This run uses the ASAP7 PDK with modified .lib files. The gates' delay, capacitance and power values were changed, so the results differ from those of the original ASAP7. The other PDK files (.lef, .gds, wire RC) are unchanged.

File: src/rtl/mem_arbiter.sv
// Arbitrates the 16x8 memory port between CPU reads, loader byte writes and a
// one-shot clear sweep; writes use a setup/strobe/hold sequence.
module mem_arbiter #(
    parameter int unsigned ADDR_W = 4,
    parameter int unsigned DATA_W = 8,
    parameter logic [DATA_W-1:0] CLR_VALUE = '0
) (
    input  logic              clk,
    input  logic              reset,
    input  logic              cpu_req,
    input  logic [ADDR_W-1:0] cpu_adr,
    output logic              cpu_grant,
    output logic [DATA_W-1:0] cpu_data,
    input  logic              ld_req,
    input  logic [ADDR_W-1:0] ld_adr,
    input  logic [DATA_W-1:0] ld_data,
    output logic              ld_ack,
    input  logic              clr_start,
    output logic              clr_busy,
    output logic              mem_write,
    output logic [ADDR_W-1:0] mem_adr,
    output logic [DATA_W-1:0] mem_din,
    input  logic [DATA_W-1:0] mem_value
);

    localparam logic [2:0] S_IDLE   = 3'd0;
    localparam logic [2:0] S_CPU    = 3'd1;
    localparam logic [2:0] S_SETUP  = 3'd2;
    localparam logic [2:0] S_STROBE = 3'd3;
    localparam logic [2:0] S_HOLD   = 3'd4;

    localparam logic [ADDR_W-1:0] LAST_ADR = '1;

    logic [2:0]        r_state;
    logic [2:0]        w_state_nxt;
    logic [ADDR_W-1:0] r_wadr;
    logic [ADDR_W-1:0] w_wadr_nxt;
    logic [DATA_W-1:0] r_wdata;
    logic [DATA_W-1:0] w_wdata_nxt;
    logic              r_sweep;
    logic              w_sweep_nxt;
    logic              r_clr_pend;
    logic              w_clr_pend_nxt;
    logic              r_mem_write;
    logic              r_cpu_grant;
    logic              r_ld_ack;

    // State and registered outputs, decoded from the next state so they never glitch
    always_ff @(posedge clk or posedge reset) begin
        if (reset) begin
            r_state     <= S_IDLE;
            r_wadr      <= '0;
            r_wdata     <= '0;
            r_sweep     <= 1'b0;
            r_clr_pend  <= 1'b0;
            r_mem_write <= 1'b0;
            r_cpu_grant <= 1'b0;
            r_ld_ack    <= 1'b0;
        end else begin
            r_state     <= w_state_nxt;
            r_wadr      <= w_wadr_nxt;
            r_wdata     <= w_wdata_nxt;
            r_sweep     <= w_sweep_nxt;
            r_clr_pend  <= w_clr_pend_nxt;
            r_mem_write <= (w_state_nxt == S_STROBE);
            r_cpu_grant <= (w_state_nxt == S_CPU);
            r_ld_ack    <= (w_state_nxt == S_HOLD) && !w_sweep_nxt;
        end
    end

    // Next-state: fixed priority clear > loader > CPU, no preemption
    always_comb begin
        w_state_nxt    = r_state;
        w_wadr_nxt     = r_wadr;
        w_wdata_nxt    = r_wdata;
        w_sweep_nxt    = r_sweep;
        w_clr_pend_nxt = r_clr_pend | clr_start;
        case (r_state)
            S_IDLE: begin
                if (r_clr_pend) begin
                    w_sweep_nxt = 1'b1;
                    w_wadr_nxt  = '0;
                    w_wdata_nxt = CLR_VALUE;
                    w_state_nxt = S_SETUP;
                end else if (clr_start) begin
                    // Clear request is being registered; grant nothing so it wins next cycle
                    w_state_nxt = S_IDLE;
                end else if (ld_req) begin
                    w_wadr_nxt  = ld_adr;
                    w_wdata_nxt = ld_data;
                    w_state_nxt = S_SETUP;
                end else if (cpu_req) begin
                    w_state_nxt = S_CPU;
                end
            end
            S_CPU: begin
                if (!cpu_req) begin
                    w_state_nxt = S_IDLE;
                end
            end
            S_SETUP:  w_state_nxt = S_STROBE;
            S_STROBE: w_state_nxt = S_HOLD;
            S_HOLD: begin
                if (r_sweep && (r_wadr != LAST_ADR)) begin
                    w_wadr_nxt  = r_wadr + ADDR_W'(1);
                    w_state_nxt = S_SETUP;
                end else begin
                    w_state_nxt = S_IDLE;
                    if (r_sweep) begin
                        w_sweep_nxt    = 1'b0;
                        w_clr_pend_nxt = 1'b0;
                    end
                end
            end
            default: w_state_nxt = S_IDLE;
        endcase
    end

    // Memory address: CPU address passes straight through while granted
    always_comb begin
        mem_adr = '0;
        case (r_state)
            S_CPU:                     mem_adr = cpu_adr;
            S_SETUP, S_STROBE, S_HOLD: mem_adr = r_wadr;
            default:                   mem_adr = '0;
        endcase
    end

    assign cpu_data  = r_cpu_grant ? mem_value : '0;
    assign cpu_grant = r_cpu_grant;
    assign ld_ack    = r_ld_ack;
    assign clr_busy  = r_clr_pend;
    assign mem_write = r_mem_write;
    assign mem_din   = r_wdata;

endmodule

File: config.mk
export PLATFORM = asap7
export DESIGN_NAME = mem_arbiter
export DESIGN_NICKNAME = d
export VERILOG_FILES = /design/src/rtl/mem_arbiter.sv
export SDC_FILE = /design/constraint.sdc
export NUM_CORES = 1
export LEC_CHECK = 0
export BC_NLDM_LIB_FILES = /design/modified/asap7sc7p5t_AO_RVT_FF_nldm_211120.lib /design/modified/asap7sc7p5t_INVBUF_RVT_FF_nldm_220122.lib /design/modified/asap7sc7p5t_OA_RVT_FF_nldm_211120.lib /design/modified/asap7sc7p5t_SIMPLE_RVT_FF_nldm_211120.lib /design/modified/asap7sc7p5t_SEQ_RVT_FF_nldm_220123.lib
export BUFFER_PORTS_ARGS = -buffer_cell BUFx2_ASAP7_75t_R
export CAP_MARGIN = 20
export CORE_ASPECT_RATIO = 0.8
export CORE_MARGIN = 3
export CORE_UTILIZATION = 40
export CORNER = BC
export DETAILED_ROUTE_END_ITERATION = 10
export PLACE_DENSITY = 0.69
export SYNTH_ARGS = -nofsm -noshare
export SYNTH_HDL_FRONTEND = slang
export SYNTH_SLANG_ARGS = --single-unit
File: constraint.sdc
# times in ps, capacitances in fF
create_clock -name clk -period 181 [get_ports clk]
set_input_delay 36.2 -clock clk [delete_from_list [all_inputs] [get_ports clk]]
set_output_delay 36.2 -clock clk [all_outputs]
set_load 2 [all_outputs]
File: asap7_excerpts/config.mk
# Excerpt of asap7/config.mk
# A value set with ?= is a default, which the design's own settings replace.
export DONT_USE_CELLS          = *x1p*_ASAP7* *xp*_ASAP7*
export DONT_USE_CELLS          += SDF* ICG*
export IO_PLACER_H             ?= M4
export IO_PLACER_V             ?= M5
export PLACE_DENSITY ?= 0.60
export MIN_ROUTING_LAYER       ?= M2
export MIN_CLK_ROUTING_LAYER   ?= M4
export MAX_ROUTING_LAYER       ?= M7
File: asap7_excerpts/tech.lef
# Excerpt of asap7/lef/asap7_tech_1x_201209.lef
LAYER M2
  TYPE ROUTING ;
  DIRECTION HORIZONTAL ;
  WIDTH 0.018 ;
  PITCH 0.045 0.036 ;
END M2
LAYER M3
  TYPE ROUTING ;
  DIRECTION VERTICAL ;
  PITCH 0.036 ;
  WIDTH 0.018 ;
END M3
LAYER M4
  TYPE ROUTING ;
  DIRECTION HORIZONTAL ;
  PITCH 0.048 ;
  WIDTH 0.024 ;
END M4
LAYER M5
  TYPE ROUTING ;
  DIRECTION VERTICAL ;
  PITCH 0.048 ;
  WIDTH 0.024 ;
END M5
LAYER M6
  TYPE ROUTING ;
  DIRECTION HORIZONTAL ;
  PITCH 0.064 ;
  WIDTH 0.032 ;
END M6
LAYER M7
  TYPE ROUTING ;
  DIRECTION VERTICAL ;
  PITCH 0.064 ;
  WIDTH 0.032 ;
  TYPE ROUTING ;
  DIRECTION VERTICAL ;
END M7
# Excerpt of asap7/lef/asap7sc7p5t_28_R_1x_220121a.lef
SITE asap7sc7p5t
  CLASS CORE ;
  SIZE 0.054 BY 0.270 ;
END asap7sc7p5t
File: asap7_excerpts/setRC.tcl
# Excerpt of asap7/setRC.tcl
# kohm/um and fF/um, for estimates until the routed wires are extracted.
set_layer_rc -layer M2 -resistance 4.62311E-02 -capacitance 1.84542E-01
set_layer_rc -layer M3 -resistance 3.63251E-02 -capacitance 1.53955E-01
set_layer_rc -layer M4 -resistance 2.03083E-02 -capacitance 1.89434E-01
set_layer_rc -layer M5 -resistance 1.93005E-02 -capacitance 1.71593E-01
set_layer_rc -layer M6 -resistance 1.18619E-02 -capacitance 1.76146E-01
set_layer_rc -layer M7 -resistance 1.25311E-02 -capacitance 1.47030E-01
set_wire_rc -signal -resistance 3.23151E-02 -capacitance 1.73323E-01
set_wire_rc -clock -resistance 5.13971E-02 -capacitance 1.44549E-01
File: asap7_excerpts/modified/cells.lib
/* Modified .lib (not the original ASAP7 values) */
/* Excerpt of the modified library that the flow read. Cells: for some kinds of gate, the type with
   the most total area after synthesis of run 1. Some cells of the worst setup path after layout of
   run 1 are included. Delay tables are given for some arcs of that path, cut to the rows and
   columns near its slews and loads. Of an arc's conditions, only those that set its delay on the
   path are kept. Further tables are examples, with their first few index points only. All files
   have the units and conditions of the first. Other cells, attributes and tables are omitted. */
/* /design/modified/asap7sc7p5t_AO_RVT_FF_nldm_211120.lib (modified) */
library (asap7sc7p5t_AO_RVT_FF_nldm_211120) {
  delay_model : table_lookup;
  capacitive_load_unit (1,ff);
  leakage_power_unit : "1pW";
  time_unit : "1ps";
  voltage_unit : "1V";
  nom_voltage : 0.77;
  lu_table_template (delay_template_7x7_x1) {
    variable_1 : input_net_transition;
    variable_2 : total_output_net_capacitance;
  }
  power_lut_template (power_template_7x7_x1) {
    variable_1 : input_transition_time;
    variable_2 : total_output_net_capacitance;
  }
  cell (AO21x1_ASAP7_75t_R) {
    area : 0.08748;
    leakage_power () {
      value : 52.4897;
    }
    pin (Y) {
      direction : output;
      function : "(A1 * A2) + (B)";
      max_capacitance : 46.08;
      timing () {
        related_pin : "A2";
        timing_sense : positive_unate;
        timing_type : combinational;
        cell_fall (delay_template_7x7_x1) {
          index_1 ("5, 10");
          index_2 ("1.44, 2.88, 5.76");
          values ( \
            "10.9838, 13.6257, 18.4556", \
            "11.94, 14.5735, 19.409" \
          );
        }
      }
      internal_power () {
        related_pin : "B";
        when : "(!A1 * !A2)";
        rise_power (power_template_7x7_x1) {
          index_1 ("5, 10, 20");
          index_2 ("0.72, 1.44");
          values ( \
            "0.18809, 0.196939", \
            "0.179059, 0.18634", \
            "0.173771, 0.180371" \
          );
        }
      }
    }
    pin (A1) {
      direction : input;
      capacitance : 0.595208;
      rise_capacitance : 0.595208;
      fall_capacitance : 0.587133;
    }
    pin (A2) {
      direction : input;
      capacitance : 0.608806;
      rise_capacitance : 0.608806;
      fall_capacitance : 0.608641;
    }
    pin (B) {
      direction : input;
      capacitance : 0.609084;
      rise_capacitance : 0.601745;
      fall_capacitance : 0.609084;
    }
  }
  cell (AO22x1_ASAP7_75t_R) {
    area : 0.13122;
    pin (Y) {
      direction : output;
      function : "(A1 * A2) + (B1 * B2)";
      max_capacitance : 46.08;
      timing () {
        related_pin : "B1";
        timing_sense : positive_unate;
        timing_type : combinational;
        when : "(!A1 * A2 * B2)";
        cell_fall (delay_template_7x7_x1) {
          index_1 ("5, 10");
          index_2 ("0.72, 1.44");
          values ( \
            "12.532, 14.19", \
            "13.5123, 15.167" \
          );
        }
      }
    }
    pin (A1) {
      direction : input;
      capacitance : 0.398516;
      rise_capacitance : 0.398516;
      fall_capacitance : 0.398292;
    }
    pin (A2) {
      direction : input;
      capacitance : 0.433049;
      rise_capacitance : 0.427733;
      fall_capacitance : 0.433049;
    }
    pin (B1) {
      direction : input;
      capacitance : 0.421907;
      rise_capacitance : 0.421907;
      fall_capacitance : 0.416922;
    }
    pin (B2) {
      direction : input;
      capacitance : 0.447484;
      rise_capacitance : 0.447484;
      fall_capacitance : 0.44693;
    }
  }
}
/* /design/modified/asap7sc7p5t_INVBUF_RVT_FF_nldm_220122.lib (modified) */
library (asap7sc7p5t_INVBUF_RVT_FF_nldm_211120) {
  lu_table_template (delay_template_7x7_x1) {
    variable_1 : input_net_transition;
    variable_2 : total_output_net_capacitance;
  }
  cell (BUFx3_ASAP7_75t_R) {
    area : 0.08748;
    pin (Y) {
      direction : output;
      function : "A";
      max_capacitance : 92.16;
      timing () {
        related_pin : "A";
        timing_sense : positive_unate;
        timing_type : combinational;
        cell_rise (delay_template_7x7_x1) {
          index_1 ("10, 20, 40");
          index_2 ("2.88, 5.76, 11.52");
          values ( \
            "12.1176, 14.4848, 18.8366", \
            "14.3459, 16.7234, 21.04", \
            "17.3254, 19.7296, 24.1219" \
          );
        }
        cell_fall (delay_template_7x7_x1) {
          index_1 ("5, 10");
          index_2 ("1.44, 2.88");
          values ( \
            "9.98375, 11.3043", \
            "11.3071, 12.6287" \
          );
        }
      }
    }
    pin (A) {
      direction : input;
      capacitance : 0.707383;
      rise_capacitance : 0.707233;
      fall_capacitance : 0.707383;
    }
  }
  cell (BUFx6f_ASAP7_75t_R) {
    area : 0.1458;
    leakage_power () {
      value : 114.809;
    }
    pin (Y) {
      direction : output;
      function : "A";
      max_capacitance : 184.32;
    }
    pin (A) {
      direction : input;
      capacitance : 1.35982;
      rise_capacitance : 1.35982;
      fall_capacitance : 1.35621;
    }
  }
  cell (INVx1_ASAP7_75t_R) {
    area : 0.04374;
    leakage_power () {
      value : 14.3511;
    }
    pin (Y) {
      direction : output;
      function : "!A";
      max_capacitance : 46.08;
    }
    pin (A) {
      direction : input;
      capacitance : 0.519624;
      rise_capacitance : 0.519595;
      fall_capacitance : 0.519624;
    }
  }
  cell (INVx4_ASAP7_75t_R) {
    area : 0.08748;
    pin (Y) {
      direction : output;
      function : "!A";
      max_capacitance : 184.32;
      timing () {
        related_pin : "A";
        timing_sense : negative_unate;
        timing_type : combinational;
        cell_fall (delay_template_7x7_x1) {
          index_1 ("5, 10, 20");
          index_2 ("2.88, 5.76, 11.52");
          values ( \
            "4.66047, 6.43674, 9.86258", \
            "5.78669, 7.98723, 11.5162", \
            "7.2727, 10.1433, 14.5655" \
          );
        }
      }
    }
    pin (A) {
      direction : input;
      capacitance : 1.97091;
      rise_capacitance : 1.97091;
      fall_capacitance : 1.9681;
    }
  }
}
/* /design/modified/asap7sc7p5t_OA_RVT_FF_nldm_211120.lib (modified) */
library (asap7sc7p5t_OA_RVT_FF_nldm_211120) {
  lu_table_template (delay_template_7x7_x1) {
    variable_1 : input_net_transition;
    variable_2 : total_output_net_capacitance;
  }
  cell (OA21x2_ASAP7_75t_R) {
    area : 0.10206;
    leakage_power () {
      value : 82.8751;
    }
    pin (Y) {
      direction : output;
      function : "(A1 * B) + (A2 * B)";
      max_capacitance : 92.16;
      timing () {
        related_pin : "A1";
        timing_sense : positive_unate;
        timing_type : combinational;
        cell_rise (delay_template_7x7_x1) {
          index_1 ("5, 10");
          index_2 ("1.44, 2.88");
          values ( \
            "11.2039, 13.0166", \
            "12.2508, 14.064" \
          );
        }
      }
    }
    pin (A1) {
      direction : input;
      capacitance : 0.581256;
      rise_capacitance : 0.573513;
      fall_capacitance : 0.581256;
    }
    pin (A2) {
      direction : input;
      capacitance : 0.609581;
      rise_capacitance : 0.609581;
      fall_capacitance : 0.609516;
    }
    pin (B) {
      direction : input;
      capacitance : 0.598142;
      rise_capacitance : 0.598142;
      fall_capacitance : 0.591497;
    }
  }
}
/* /design/modified/asap7sc7p5t_SIMPLE_RVT_FF_nldm_211120.lib (modified) */
library (asap7sc7p5t_SIMPLE_RVT_FF_nldm_250407) {
  lu_table_template (delay_template_7x7) {
    variable_1 : input_net_transition;
    variable_2 : total_output_net_capacitance;
  }
  power_lut_template (power_template_7x7) {
    variable_1 : input_transition_time;
    variable_2 : total_output_net_capacitance;
  }
  cell (AND2x2_ASAP7_75t_R) {
    area : 0.08748;
    cell_leakage_power : 42.9531;
    leakage_power () {
      value : 42.9531;
    }
    pin (Y) {
      direction : output;
      function : "(A * B)";
      max_capacitance : 92.16;
      timing () {
        related_pin : "A";
        timing_sense : positive_unate;
        timing_type : combinational;
        cell_rise (delay_template_7x7) {
          index_1 ("5, 10, 20");
          index_2 ("1.44, 2.88");
          values ( \
            "9.96866, 11.6756", \
            "10.634, 12.3393", \
            "11.8215, 13.5359" \
          );
        }
      }
      internal_power () {
        related_pin : "B";
        rise_power (power_template_7x7) {
          index_1 ("5, 10");
          index_2 ("1.44, 2.88");
          values ( \
            "0.941283, 0.972716", \
            "0.927049, 0.954525" \
          );
        }
      }
    }
    pin (A) {
      direction : input;
      capacitance : 0.63339;
      rise_capacitance : 0.63339;
      fall_capacitance : 0.620744;
    }
    pin (B) {
      direction : input;
      capacitance : 0.646252;
      rise_capacitance : 0.645276;
      fall_capacitance : 0.646252;
    }
  }
  cell (NAND2x1_ASAP7_75t_R) {
    area : 0.08748;
    cell_leakage_power : 38.7021;
    leakage_power () {
      value : 38.7021;
    }
    pin (Y) {
      direction : output;
      function : "(!A) + (!B)";
      max_capacitance : 46.08;
      timing () {
        related_pin : "A";
        timing_sense : negative_unate;
        timing_type : combinational;
        cell_rise (delay_template_7x7) {
          index_1 ("5, 10, 20");
          index_2 ("0.72, 1.44");
          values ( \
            "5.35091, 6.73247", \
            "6.48185, 7.87166", \
            "8.48307, 10.1367" \
          );
        }
      }
    }
    pin (A) {
      direction : input;
      capacitance : 1.20846;
      rise_capacitance : 1.20846;
      fall_capacitance : 1.17075;
    }
    pin (B) {
      direction : input;
      capacitance : 1.21022;
      rise_capacitance : 1.20841;
      fall_capacitance : 1.21022;
    }
  }
  cell (NOR2x1_ASAP7_75t_R) {
    area : 0.08748;
    cell_leakage_power : 20.1841;
    leakage_power () {
      value : 20.1841;
    }
    pin (Y) {
      direction : output;
      function : "(!A * !B)";
      max_capacitance : 46.08;
      timing () {
        related_pin : "A";
        timing_sense : negative_unate;
        timing_type : combinational;
        cell_rise (delay_template_7x7) {
          index_1 ("5, 10, 20");
          index_2 ("0.72, 1.44, 2.88");
          values ( \
            "5.90341, 7.54702, 10.7617", \
            "6.96379, 8.65986, 11.8906", \
            "8.3299, 10.3521, 13.942" \
          );
        }
      }
    }
    pin (A) {
      direction : input;
      capacitance : 0.947813;
      rise_capacitance : 0.915893;
      fall_capacitance : 0.947813;
    }
    pin (B) {
      direction : input;
      capacitance : 0.960645;
      rise_capacitance : 0.960645;
      fall_capacitance : 0.95894;
    }
  }
  cell (OR3x2_ASAP7_75t_R) {
    area : 0.10206;
    cell_leakage_power : 83.4451;
    leakage_power () {
      value : 83.4451;
    }
    pin (Y) {
      direction : output;
      function : "(A) + (B) + (C)";
      max_capacitance : 92.16;
      timing () {
        related_pin : "A";
        timing_sense : positive_unate;
        timing_type : combinational;
        cell_rise (delay_template_7x7) {
          index_1 ("5, 10");
          index_2 ("1.44, 2.88, 5.76");
          values ( \
            "11.8025, 14.0802, 18.1895", \
            "13.369, 15.6444, 19.763" \
          );
        }
      }
    }
    pin (A) {
      direction : input;
      capacitance : 0.517111;
      rise_capacitance : 0.517111;
      fall_capacitance : 0.516293;
    }
    pin (B) {
      direction : input;
      capacitance : 0.484376;
      rise_capacitance : 0.475021;
      fall_capacitance : 0.484376;
    }
    pin (C) {
      direction : input;
      capacitance : 0.508292;
      rise_capacitance : 0.497991;
      fall_capacitance : 0.508292;
    }
  }
  cell (TIEHIx1_ASAP7_75t_R) {
    area : 0.04374;
    cell_leakage_power : 0.536205;
    leakage_power () {
      value : 0.536205;
    }
    pin (H) {
      direction : output;
      function : "1";
    }
  }
}
/* /design/modified/asap7sc7p5t_SEQ_RVT_FF_nldm_220123.lib (modified) */
library (asap7sc7p5t_SEQ_RVT_FF_nldm_220123) {
  lu_table_template (delay_template_7x7) {
    variable_1 : input_net_transition;
    variable_2 : total_output_net_capacitance;
  }
  power_lut_template (passive_power_template_7x1) {
    variable_1 : input_transition_time;
  }
  cell (DFFASRHQNx1_ASAP7_75t_R) {
    area : 0.37908;
    leakage_power () {
      value : 144.91;
    }
    pin (QN) {
      direction : output;
      function : "IQN";
      max_capacitance : 46.08;
      timing () {
        related_pin : "CLK";
        timing_sense : non_unate;
        timing_type : rising_edge;
        cell_rise (delay_template_7x7) {
          index_1 ("10, 20, 40");
          index_2 ("2.88, 5.76");
          values ( \
            "50.2251, 60.3849", \
            "53.0682, 63.2311", \
            "57.1929, 67.3551" \
          );
        }
      }
    }
    pin (CLK) {
      direction : input;
      capacitance : 0.367301;
      rise_capacitance : 0.367301;
      fall_capacitance : 0.367159;
      internal_power () {
        when : "(!D * !RESETN * !SETN * !QN)";
        rise_power (passive_power_template_7x1) {
          index_1 ("5, 10, 20");
          values ( \
            "0.612135, 0.603278, 0.594699" \
          );
        }
      }
    }
    pin (D) {
      direction : input;
      capacitance : 0.455103;
      rise_capacitance : 0.455103;
      fall_capacitance : 0.452973;
    }
    pin (RESETN) {
      direction : input;
      capacitance : 0.586124;
      rise_capacitance : 0.586124;
      fall_capacitance : 0.584221;
    }
    pin (SETN) {
      direction : input;
      capacitance : 0.850056;
      rise_capacitance : 0.84834;
      fall_capacitance : 0.850056;
    }
    ff (IQN,IQNN) {
      clear : "!SETN";
      clocked_on : "CLK";
      next_state : "!D";
      preset : "!RESETN";
    }
  }
}
The following results are with the modified .lib, not the original.
# The excerpt's cells in the synthesized netlist of run 1

Cells by type:

| cell                          | count | total area (µm²) |
|---|---|---|
| DFFASRHQNx1                   | 20    | 7.582 |
| AO21x1                        | 14    | 1.225 |
| AND2x2                        | 13    | 1.137 |
| INVx1                         | 22    | 0.962 |
| AO22x1                        | 5     | 0.656 |
| OA21x2                        | 4     | 0.408 |
| NOR2x1                        | 3     | 0.262 |
| OR3x2                         | 2     | 0.204 |
| NAND2x1                       | 2     | 0.175 |
| BUFx6f                        | 1     | 0.146 |
| BUFx3                         | 1     | 0.087 |
| TIEHIx1                       | 1     | 0.044 |
| types not in the excerpt (15) | 33    | 3.470 |
| all cells                     | 121   | 16.359 |

# Slew, load and delay along the final worst setup path of run 1

Extracted parasitics: loads include the wires, and delays are computed at the effective capacitance, not at the whole load.

Path type: register -> output
Launch clock arrival: 24.5 ps

Arcs:

| cell        | pins      | transitions  | input wire delay (ps) | input slew (ps) | load capacitance (fF) | arc delay (ps) | arrival at the output (ps) |
|---|---|---|---|---|---|---|---|
| DFFASRHQNx1 | CLK to QN | rise to rise | 0.0                   | 14.5            | 3.24                  | 52.6           | 77.1 |
| BUFx3       | A to Y    | rise to rise | 0.2                   | 31.4            | 6.66                  | 19.0           | 96.3 |
| INVx4       | A to Y    | rise to fall | 0.3                   | 14.2            | 3.15                  | 6.6            | 103.2 |
| AO21x1      | A2 to Y   | fall to fall | 0.2                   | 7.8             | 2.06                  | 12.6           | 115.9 |
| AO22x1      | B1 to Y   | fall to fall | 0.1                   | 9.9             | 0.84                  | 13.7           | 129.8 |
| BUFx3       | A to Y    | fall to fall | 0.1                   | 6.1             | 2.46                  | 11.1           | 140.9 |

Arrival time: 141.3 ps
Data required time: 144.8 ps
Slack: 3.5 ps

The following results are with the modified .lib, not the original.
==> metrics.txt, run 1 <==
peak supply drop 11,600 uV; row cnt 20; nets 230; Internal 619 uW; # H-tree levels 1; CTS Buffer Depth 2; total track usage between 3 and 4%; Skew-Pair Late Insertion Delay approximately 25 ps; flops & latches, synth 20; NetSw 260 uW; Max-slew headroom 71.2%; Final Total Pwr 879 uW; RSZ-0062 raised after global routing true; Synth area leaders DFFASRHQNx1 (46%), AO21x1 (7.5%), AND2x2 (7.0%); Post-synth ARST share 100%; via count 1,409; crit-path cells BUFx3, INVx4, AO21x1, AO22x1, BUFx3; hold_sp cpu_req; CP most frequent cell BUFx3; M2 usage 7.29%; setup tns final 0 ps; Critical Path RT between 100 and 150 ps; vias in the first global route 1,408; R2R Path End r_wadr[0]$_DFFE_PP0P_; Via density around 5.9; Switching Fraction 29.6%; final hold slack 17.3 ps; r2r setup slk 25 ps; clock sinks 20; CP Launch Type flop; core area 38.2 um2; Area Overhead vs Synth 39.6%; DRT Wirelength 483 um; Port Buffers 52; Worst-Margin Slew a little over 90 ps; register share of total power 34.6%; crit path kind flop to primary output; global routing's busiest layer M2; Worst setup EP type primary output; Synth warnings 1; post-route ant nets 0; clock skew 1.93 ps; largest area contributor in the netlist DFFASRHQNx1; die height around 12 um; DRT iter0 DRCs 15; initial core utilization 42.8%; gpl congestion 0.477; final setup fails 0; wire per inst 2.02 um; hpwl dp just over 400 um; Hold Path Class input pin to flop; Post-CTS Hold Buffers 0; share of cells above drive strength 1 44.7%; PD cells 38,500 mW/mm2; n_diodes 0; status completed; Synth top area share a little under half; Avg Inst Size Synth approximately 0.14 um2; Crit path arrival time 141 ps; TritonRoute pass-1 iters 3; die width 13.1 um; max cap viols 0; CTS Buf Count 3; crit-path max cell delay between 50 and 60 ps; Post-Syn Instances 121; Max Fclk around 5600 MHz; Die ar. 154 um2; Yosys cell types 27; placed cell count about 230; Ports 53; clock share of power 8.9%; mapped cell area 16.4 um2; CP max-delay cell DFFASRHQNx1; Seq/Total Area, Yosys 46.3%; Critical R2R Launch r_wadr[1]$_DFFE_PP0P_; Final Hold Vio Count 0; Slew Limit Fails 0; GRT overflow 0; Final period util 98.1%; fillcell total 223; number of remaining DRC errors 0; non-filler cells, final 239; power share of the combinational group 56.5%; first-pass GRT wire length 738 um; routing usage on M4 about 1.8%; CTS clk-pin slew, worst paths 15 ps; Tmin final approximately 180 ps; worst-case reg-to-reg path depth 5; Crit Path Max Fanout 5; CTS tree done; largest net degree at the start of global routing 21; Primary FF master, synth DFFASRHQNx1; P_leak a little over 0.007 uW; hold depth 2; GR Layer Usage M3 6.71%; Hold Path Sink cpu_grant$_DFF_PP0_; Root Buffer BUFx2
-- layer usage --
| layer | routed length (um) | vias up |
|---|---|---|
| M2 | 163 | 724 |
| M1 | - | 545 |
| M7 | 0 | - |
| M5 | 65 | 0 |
| M6 | 0 | 0 |
| M4 | 51 | 33 |
| M3 | 203 | 107 |
-- worst max-delay path: cells and delay by family, from the launching register on --
family                 cells  cell delay (ps)
AOI/OAI and AO/OA          2               26
DFF                        1               53
buffers and inverters      3               37
-- synth_stat cells (all sizes together) (2+ instances only) --
| master | number |
|---|---|
| OAI21 | 3 |
| OA21 | 4 |
| AND4 | 2 |
| AO32 | 3 |
| AND2 | 13 |
| BUF | 3 |
| AO22 | 5 |
| INV | 22 |
| AND3 | 13 |
| DFFASRHQN | 20 |
| NAND2 | 3 |
| OR3 | 3 |
| AO21 | 14 |
| OR2 | 3 |
| NOR2 | 4 |
-- cells in the final DEF, fill, tap and decap left out, types with 2 or more instances in the layout --
cell	count
AO22x1	5
OAI21x1	3
BUFx3	11
NAND2x2	2
INVx1	21
AO21x1	14
BUFx2	51
AND3x1	13
OA21x2	4
NOR2x1	3
AND4x1	2
AND2x2	13
AO32x1	3
TIEHIx1	20
OR2x2	2
DFFASRHQNx1	20
OR3x2	2
-- flip-flops by register name, summed over array words and instances, names as in the netlist --
signal / count
ld_ack: 1
cpu_grant: 1
mem_write: 1
r_sweep: 1
r_wadr: 4
mem_din: 8
r_state: 3
clr_busy: 1
-- final cells by class --
cell class                 count  area [um2]  area share (%)
tap                           40        1.17            5.11
timing repair buffer          59        4.46            19.5
tie                           20       0.875            3.83
clock buffer                   3       0.219           0.958
inverter                      22        1.01            4.41
sequential                    20        7.58            33.2
multi-input combinational     75        7.52            33.0
-- worst max path at each step --
| stage | from | endpoint | slack [ps] | depth (start not counted) |
|---|---|---|---|---|
| floorplan | r_state[1]$_DFF_PP0_ | mem_adr[0] | 27 | 4 |
| global placement | r_state[1]$_DFF_PP0_ | mem_adr[0] | 26 | 5 |
| detailed placement | r_state[1]$_DFF_PP0_ | mem_adr[3] | 24 | 5 |
| CTS | r_state[1]$_DFF_PP0_ | mem_adr[3] | 0.2 | 5 |
| global route | r_state[1]$_DFF_PP0_ | mem_adr[0] | -0.9 | 5 |
| finish | r_state[1]$_DFF_PP0_ | mem_adr[3] | 4 | 5 |
-- what timing repair did --
item,CTS,global route
resized for setup,1,7
setup endpoints to repair,4,4
setup buffers,1,1
pin swaps,0,1
-- power by group through the flow --
stage / sequential (uW) / clock, uW / combinational, uW
2_1_floorplan: 315 / 0 / 340
3_3_place_gp: 309 / 0 / 455
3_5_place_dp: 310 / 0 / 459
4_1_cts: 304 / 79.9 / 466
5_1_grt: 305 / 83.5 / 515
6_report: 304 / 78.1 / 497
-- logic make-up after synthesis --
logic type,synth area share [%]
other cells,0.267
buf+inv,7.75
simple gates,24.9
compound gates,20.8
flops,46.3
-- through the flow --
step | area, um2 | utilization, % | setup WS, ps
global route | 22.8 | 59.8 | -0.921
CTS | 22.6 | 59.2 | 0.182
finish | 22.8 | 59.8 | 3.51
floorplan | 17.2 | - | 27.3
global placement | 22.3 | 58.3 | 26.3
detailed placement | 22.3 | 58.3 | 24.1
Note: power is estimated with default switching activity, not from simulation.
==> run 2, diff against run 1 <==
PLACE_DENSITY = not set   (was 0.69)
PLACE_DENSITY_LB_ADDON = 0.1   (was not set)
The following results are with the modified .lib, not the original.
==> metrics.txt, run 2 (same netlist as run 1, synthesis figures left out) <==
status completed; row cnt 20; CP Launch Type flop; Multi-input gate area 7.46 um2; n_diodes 0; Crit path max-delay family flip-flops; P_leak a little over 0.007 uW; CTS Buffer Depth 2; RSZ-0062 raised after global routing true; first-pass GRT wire length 733 um; # H-tree levels 1; max reg flops 8; fillcell total 219; gpl congestion 0.498; M2 wire length 152 um; clock sinks 20; post-route ant nets 0; hold depth 2; M4 wire length 54 um; nets approximately 230; clock skew 1.62 ps; non-filler cells, final approximately 240; hold_sp cpu_req; Crit path arrival time 142 ps; crit-path max cell delay 54 ps; Worst setup EP type primary output; max cap viols 0; Worst-Margin Slew 100 ps; Ports 53; vias in the first global route 1,345; Max Fclk ~5600 MHz; Critical R2R Launch r_state[1]$_DFF_PP0_; worst-case reg-to-reg path depth 6; Final Hold Vio Count 0; CP most frequent cell BUFx3; wire per inst 2.02 um; Post-CTS Hold Buffers 0; initial core utilization 42.8%; crit-path cells BUFx3, NAND2x1, NOR2x1, AO22x1, BUFx3; setup tns final 0 ps; final hold slack 15.4 ps; DRT iter0 DRCs 45; Port Buffers 52; Hold Path Sink cpu_grant$_DFF_PP0_; most frequent cells in the layout BUFx2 (51), INVx1 (21), DFFASRHQNx1 (20), TIEHIx1 (20), AO21x1 (14); GRT overflow 0; Hold Path Class input pin to flop; die height 11.7 um; CP max-delay cell DFFASRHQNx1; FF+latch area between 7 and 8 um2; placed cell count about 230; CTS clk-pin slew, worst paths 17 ps; hpwl dp between 400 and 500 um; worst path buffer plus inverter count 2; total track usage about 3.8%; Crit Path Max Fanout 4; CTS tree done; Area Overhead vs Synth 41.0%; Die ar. around 150 um2; Slew Limit Fails 0; die width 13.1 um; largest net degree at the start of global routing 21; r2r setup slk about 20 ps; CP Depth 5; number of remaining DRC errors 0; DRT Wirelength 488 um; CTS Buf Count 3; most common cell after layout, fill and taps aside BUFx2; Root Buffer BUFx2; Via density 5.91; TritonRoute pass-1 iters 2; M3 Wirelength 216 um; Critical Path RT 145 ps; Max-slew headroom 68.7%; final setup fails 0; Final period util 98.5%; via count about 1,400; Tmin final around 180 ps; crit path kind flop to primary output; peak supply drop 11,200 uV; Skew-Pair Late Insertion Delay 26 ps; core area 38.2 um2; PD cells 40,300 mW/mm2; share of cells above drive strength 1 between 40% and 50%; R2R Path End r_wadr[0]$_DFFE_PP0P_
## run 2: cell count changes in the layout (fill, tap and decap cells not counted), sizes merged
| cell | previous run | this run |
|---|---|---|
| BUF | 62 | 65 |
## run 2: worst max path at each step
stage                                     from          to
after floorplan           r_state[1]$_DFF_PP0_  mem_adr[0]
after global placement    r_state[1]$_DFF_PP0_  mem_adr[0]
after detailed placement  r_state[1]$_DFF_PP0_  mem_adr[0]
after CTS                 r_state[1]$_DFF_PP0_  mem_adr[3]
after global routing      r_state[1]$_DFF_PP0_  mem_adr[3]
final                     r_state[1]$_DFF_PP0_  mem_adr[2]
## run 2: final cells by class
| cell class | instances | area share [%] |
|---|---|---|
| clock buffers | 4 | 1.45 |
| tie cells | 20 | 3.79 |
| multi-input cells | 75 | 32.4 |
| well taps | 40 | 5.06 |
| flip-flops and latches | 20 | 32.9 |
| inverters | 22 | 4.36 |
| repair buffers | 61 | 20.1 |
## run 2: layer usage
layer	up-vias	share of wire (%)	track usage, %
M1	550	-	-
M2	742	31	6.39
M3	96	44	6.92
M4	42	11	2.52
M5	0	13	3.06
M6	0	0	0
M7	-	0	0
## run 2: per-stage QoR
| step | util [%] | total power (uW) | cell area [um2] | setup slack (ps) |
|---|---|---|---|---|
| after floorplan | - | 655 | 17.2 | 27.3 |
| after global placement | 58.3 | 765 | 22.3 | 26.6 |
| after detailed placement | 58.3 | 770 | 22.3 | 24.1 |
| after CTS | 60.1 | 916 | 22.9 | 0.0963 |
| after global routing | 60.4 | 956 | 23.1 | -2.48 |
| final | 60.4 | 930 | 23.1 | 2.72 |
## run 2: worst register-to-register path, delay by kind of cell, from the launching register on
kind / cells / stage delay (ps)
flip-flops: 1 / 54
buffers and inverters: 2 / 29
AO/OA/AOI/OAI: 1 / 22
AND/OR/NAND/NOR: 3 / 44
## run 2: timing repair
| action | 4_1_cts | 5_1_grt |
|---|---|---|
| setup buffers | 3 | 1 |
| pin swaps | 2 | 2 |
| gates resized for setup | 5 | 2 |
| setup endpoints to repair | 4 | 4 |
## run 2: power by group
part | total [uW] | switching [uW] | internal, uW
logic | 512 | 202 | 310
registers | 304 | 20.1 | 284
clock network | 113 | 42.4 | 71.0
total | 930 | 265 | 665
==> run 3, diff against run 2 <==
BUFFER_PORTS_ARGS = not set   (was -buffer_cell BUFx2_ASAP7_75t_R)
DONT_BUFFER_PORTS = 1   (was not set)
The following results are with the modified .lib, not the original.
==> metrics.txt, run 3 (same netlist as run 1, synthesis figures left out) <==
Root Buffer BUFx2; max reg flops 8; post-CTS sizing 0; share of cells above drive strength 1 25.8%; M3 Wirelength 179 um; Ports 53; core area 38.2 um2; gpl congestion 0.487; Critical Path RT 145 ps; peak supply drop 10,200 uV; post-route ant nets 0; worst path buffer plus inverter count 0; CTS tree done; die width 13.1 um; M2 wire length between 150 and 200 um; hold depth 1; CTS Buffer Depth 2; status completed; Post-CTS Hold Buffers 0; final setup fails 0; first-pass GRT wire length 684 um; die height around 12 um; Crit path max-delay family flip-flops; hpwl dp 382 um; PD cells 43,300 mW/mm2; number of remaining DRC errors 0; initial core utilization 42.8%; RSZ-0062 raised after global routing false; vias in the first global route between 1,000 and 1,500; most common cell after layout, fill and taps aside INVx1; crit-path cells NAND2x2, NOR2x2, AO21x1, AO22x1; Tmin final 172 ps; worst-case reg-to-reg path depth 4; setup tns final 0 ps; Finished Core Util 50.4%; Skew-Pair Late Insertion Delay 26 ps; cell area after layout roughly 19 um2; clock sinks 20; Worst setup EP type primary output; CTS clk-pin slew, worst paths about 17 ps; Die ar. 154 um2; wire per inst roughly 2.4 um; Hold Path Class input pin to flop; Final Hold Vio Count 0; Port Buffers 0; CP max-delay cell DFFASRHQNx1; via count 1,245; # H-tree levels 1; PnR worst setup slack between 9 and 10 ps; TritonRoute pass-1 iters 4; max cap viols 0; fillcell total 223; clock skew about 1.8 ps; most frequent cells in the layout INVx1 (22), DFFASRHQNx1 (20), TIEHIx1 (20); row cnt 20; nets 181; largest net degree at the start of global routing 21; Final period util 95.0%; Slew Limit Fails 0; crit-path max cell delay around 55 ps; Worst-Margin Slew 101 ps; M4 wire length 46 um; placed instance area 18.5 um2; n_diodes 0; total track usage about 3.6%; Max Fclk 5810 MHz; CP Launch Type flop; Max-slew headroom between 60% and 70%; final hold slack 5.31 ps; Crit path arrival time 136 ps; r2r setup slk roughly 24 ps; P_leak 0.00591 uW; crit path kind flop to primary output; GRT overflow 0; Crit Path Max Fanout 4; DRT Wirelength 462 um; CP Depth 4; Area Overhead vs Synth 17.7%; CTS Buf Count 3; DRT iter0 DRCs 51; Via density 6.52; Setup WS pre-CTS 19.9 ps
-- run 3: cell count changes in the layout (fill, tap and decap cells not counted), sizes merged --
cell	previous run	this run
BUF	65	14
-- run 3: final cells by class --
type	instances	area [um2]	area share [%]
sequential	20	7.58	39.4
multi-input combinational	75	7.46	38.8
tap	40	1.17	6.06
inverter	22	0.962	5.00
timing repair buffer	10	0.875	4.54
tie	20	0.875	4.54
clock buffer	4	0.335	1.74
-- run 3: report_power, final --
| group | total [uW] | internal (uW) | switching (uW) |
|---|---|---|---|
| Sequential | 300 | 284 | 15.8 |
| Clock | 113 | 71.0 | 42.3 |
| Combinational | 421 | 229 | 191 |
-- run 3: timing repair --
item | CTS | global route
pin swaps | 0 | 1
setup buffers | 2 | 3
setup endpoints to repair | 4 | 4
-- run 3: metrics by stage --
| stage | instances | total power [uW] |
|---|---|---|
| after floorplan | 140 | 655 |
| after global placement | 182 | 687 |
| after detailed placement | 182 | 692 |
| after CTS | 188 | 824 |
| after global routing | 191 | 860 |
| final | 191 | 834 |
-- run 3: worst paths after layout --
path | end | start
worst max-delay path | mem_adr[0] | r_state[0]$_DFF_PP0_
worst min-delay path | cpu_grant$_DFF_PP0_ | cpu_req
worst max register to register | cpu_grant$_DFF_PP0_ | r_wadr[1]$_DFFE_PP0P_
worst min register to register | r_wadr[3]$_DFFE_PP0P_ | r_wadr[3]$_DFFE_PP0P_
max in group asynchronous | r_wadr[2]$_DFFE_PP0P_ | reset
min in group asynchronous | ld_ack$_DFF_PP0_ | reset
-- run 3: layer usage --
| metal | vias up | track usage, % | share of wire, % |
|---|---|---|---|
| M4 | 43 | 2.42 | 10 |
| M6 | 0 | 0 | 0 |
| M1 | 448 | - | - |
| M7 | - | 0 | 0 |
| M2 | 662 | 6.42 | 34 |
| M3 | 92 | 5.76 | 39 |
| M5 | 0 | 3.36 | 17 |
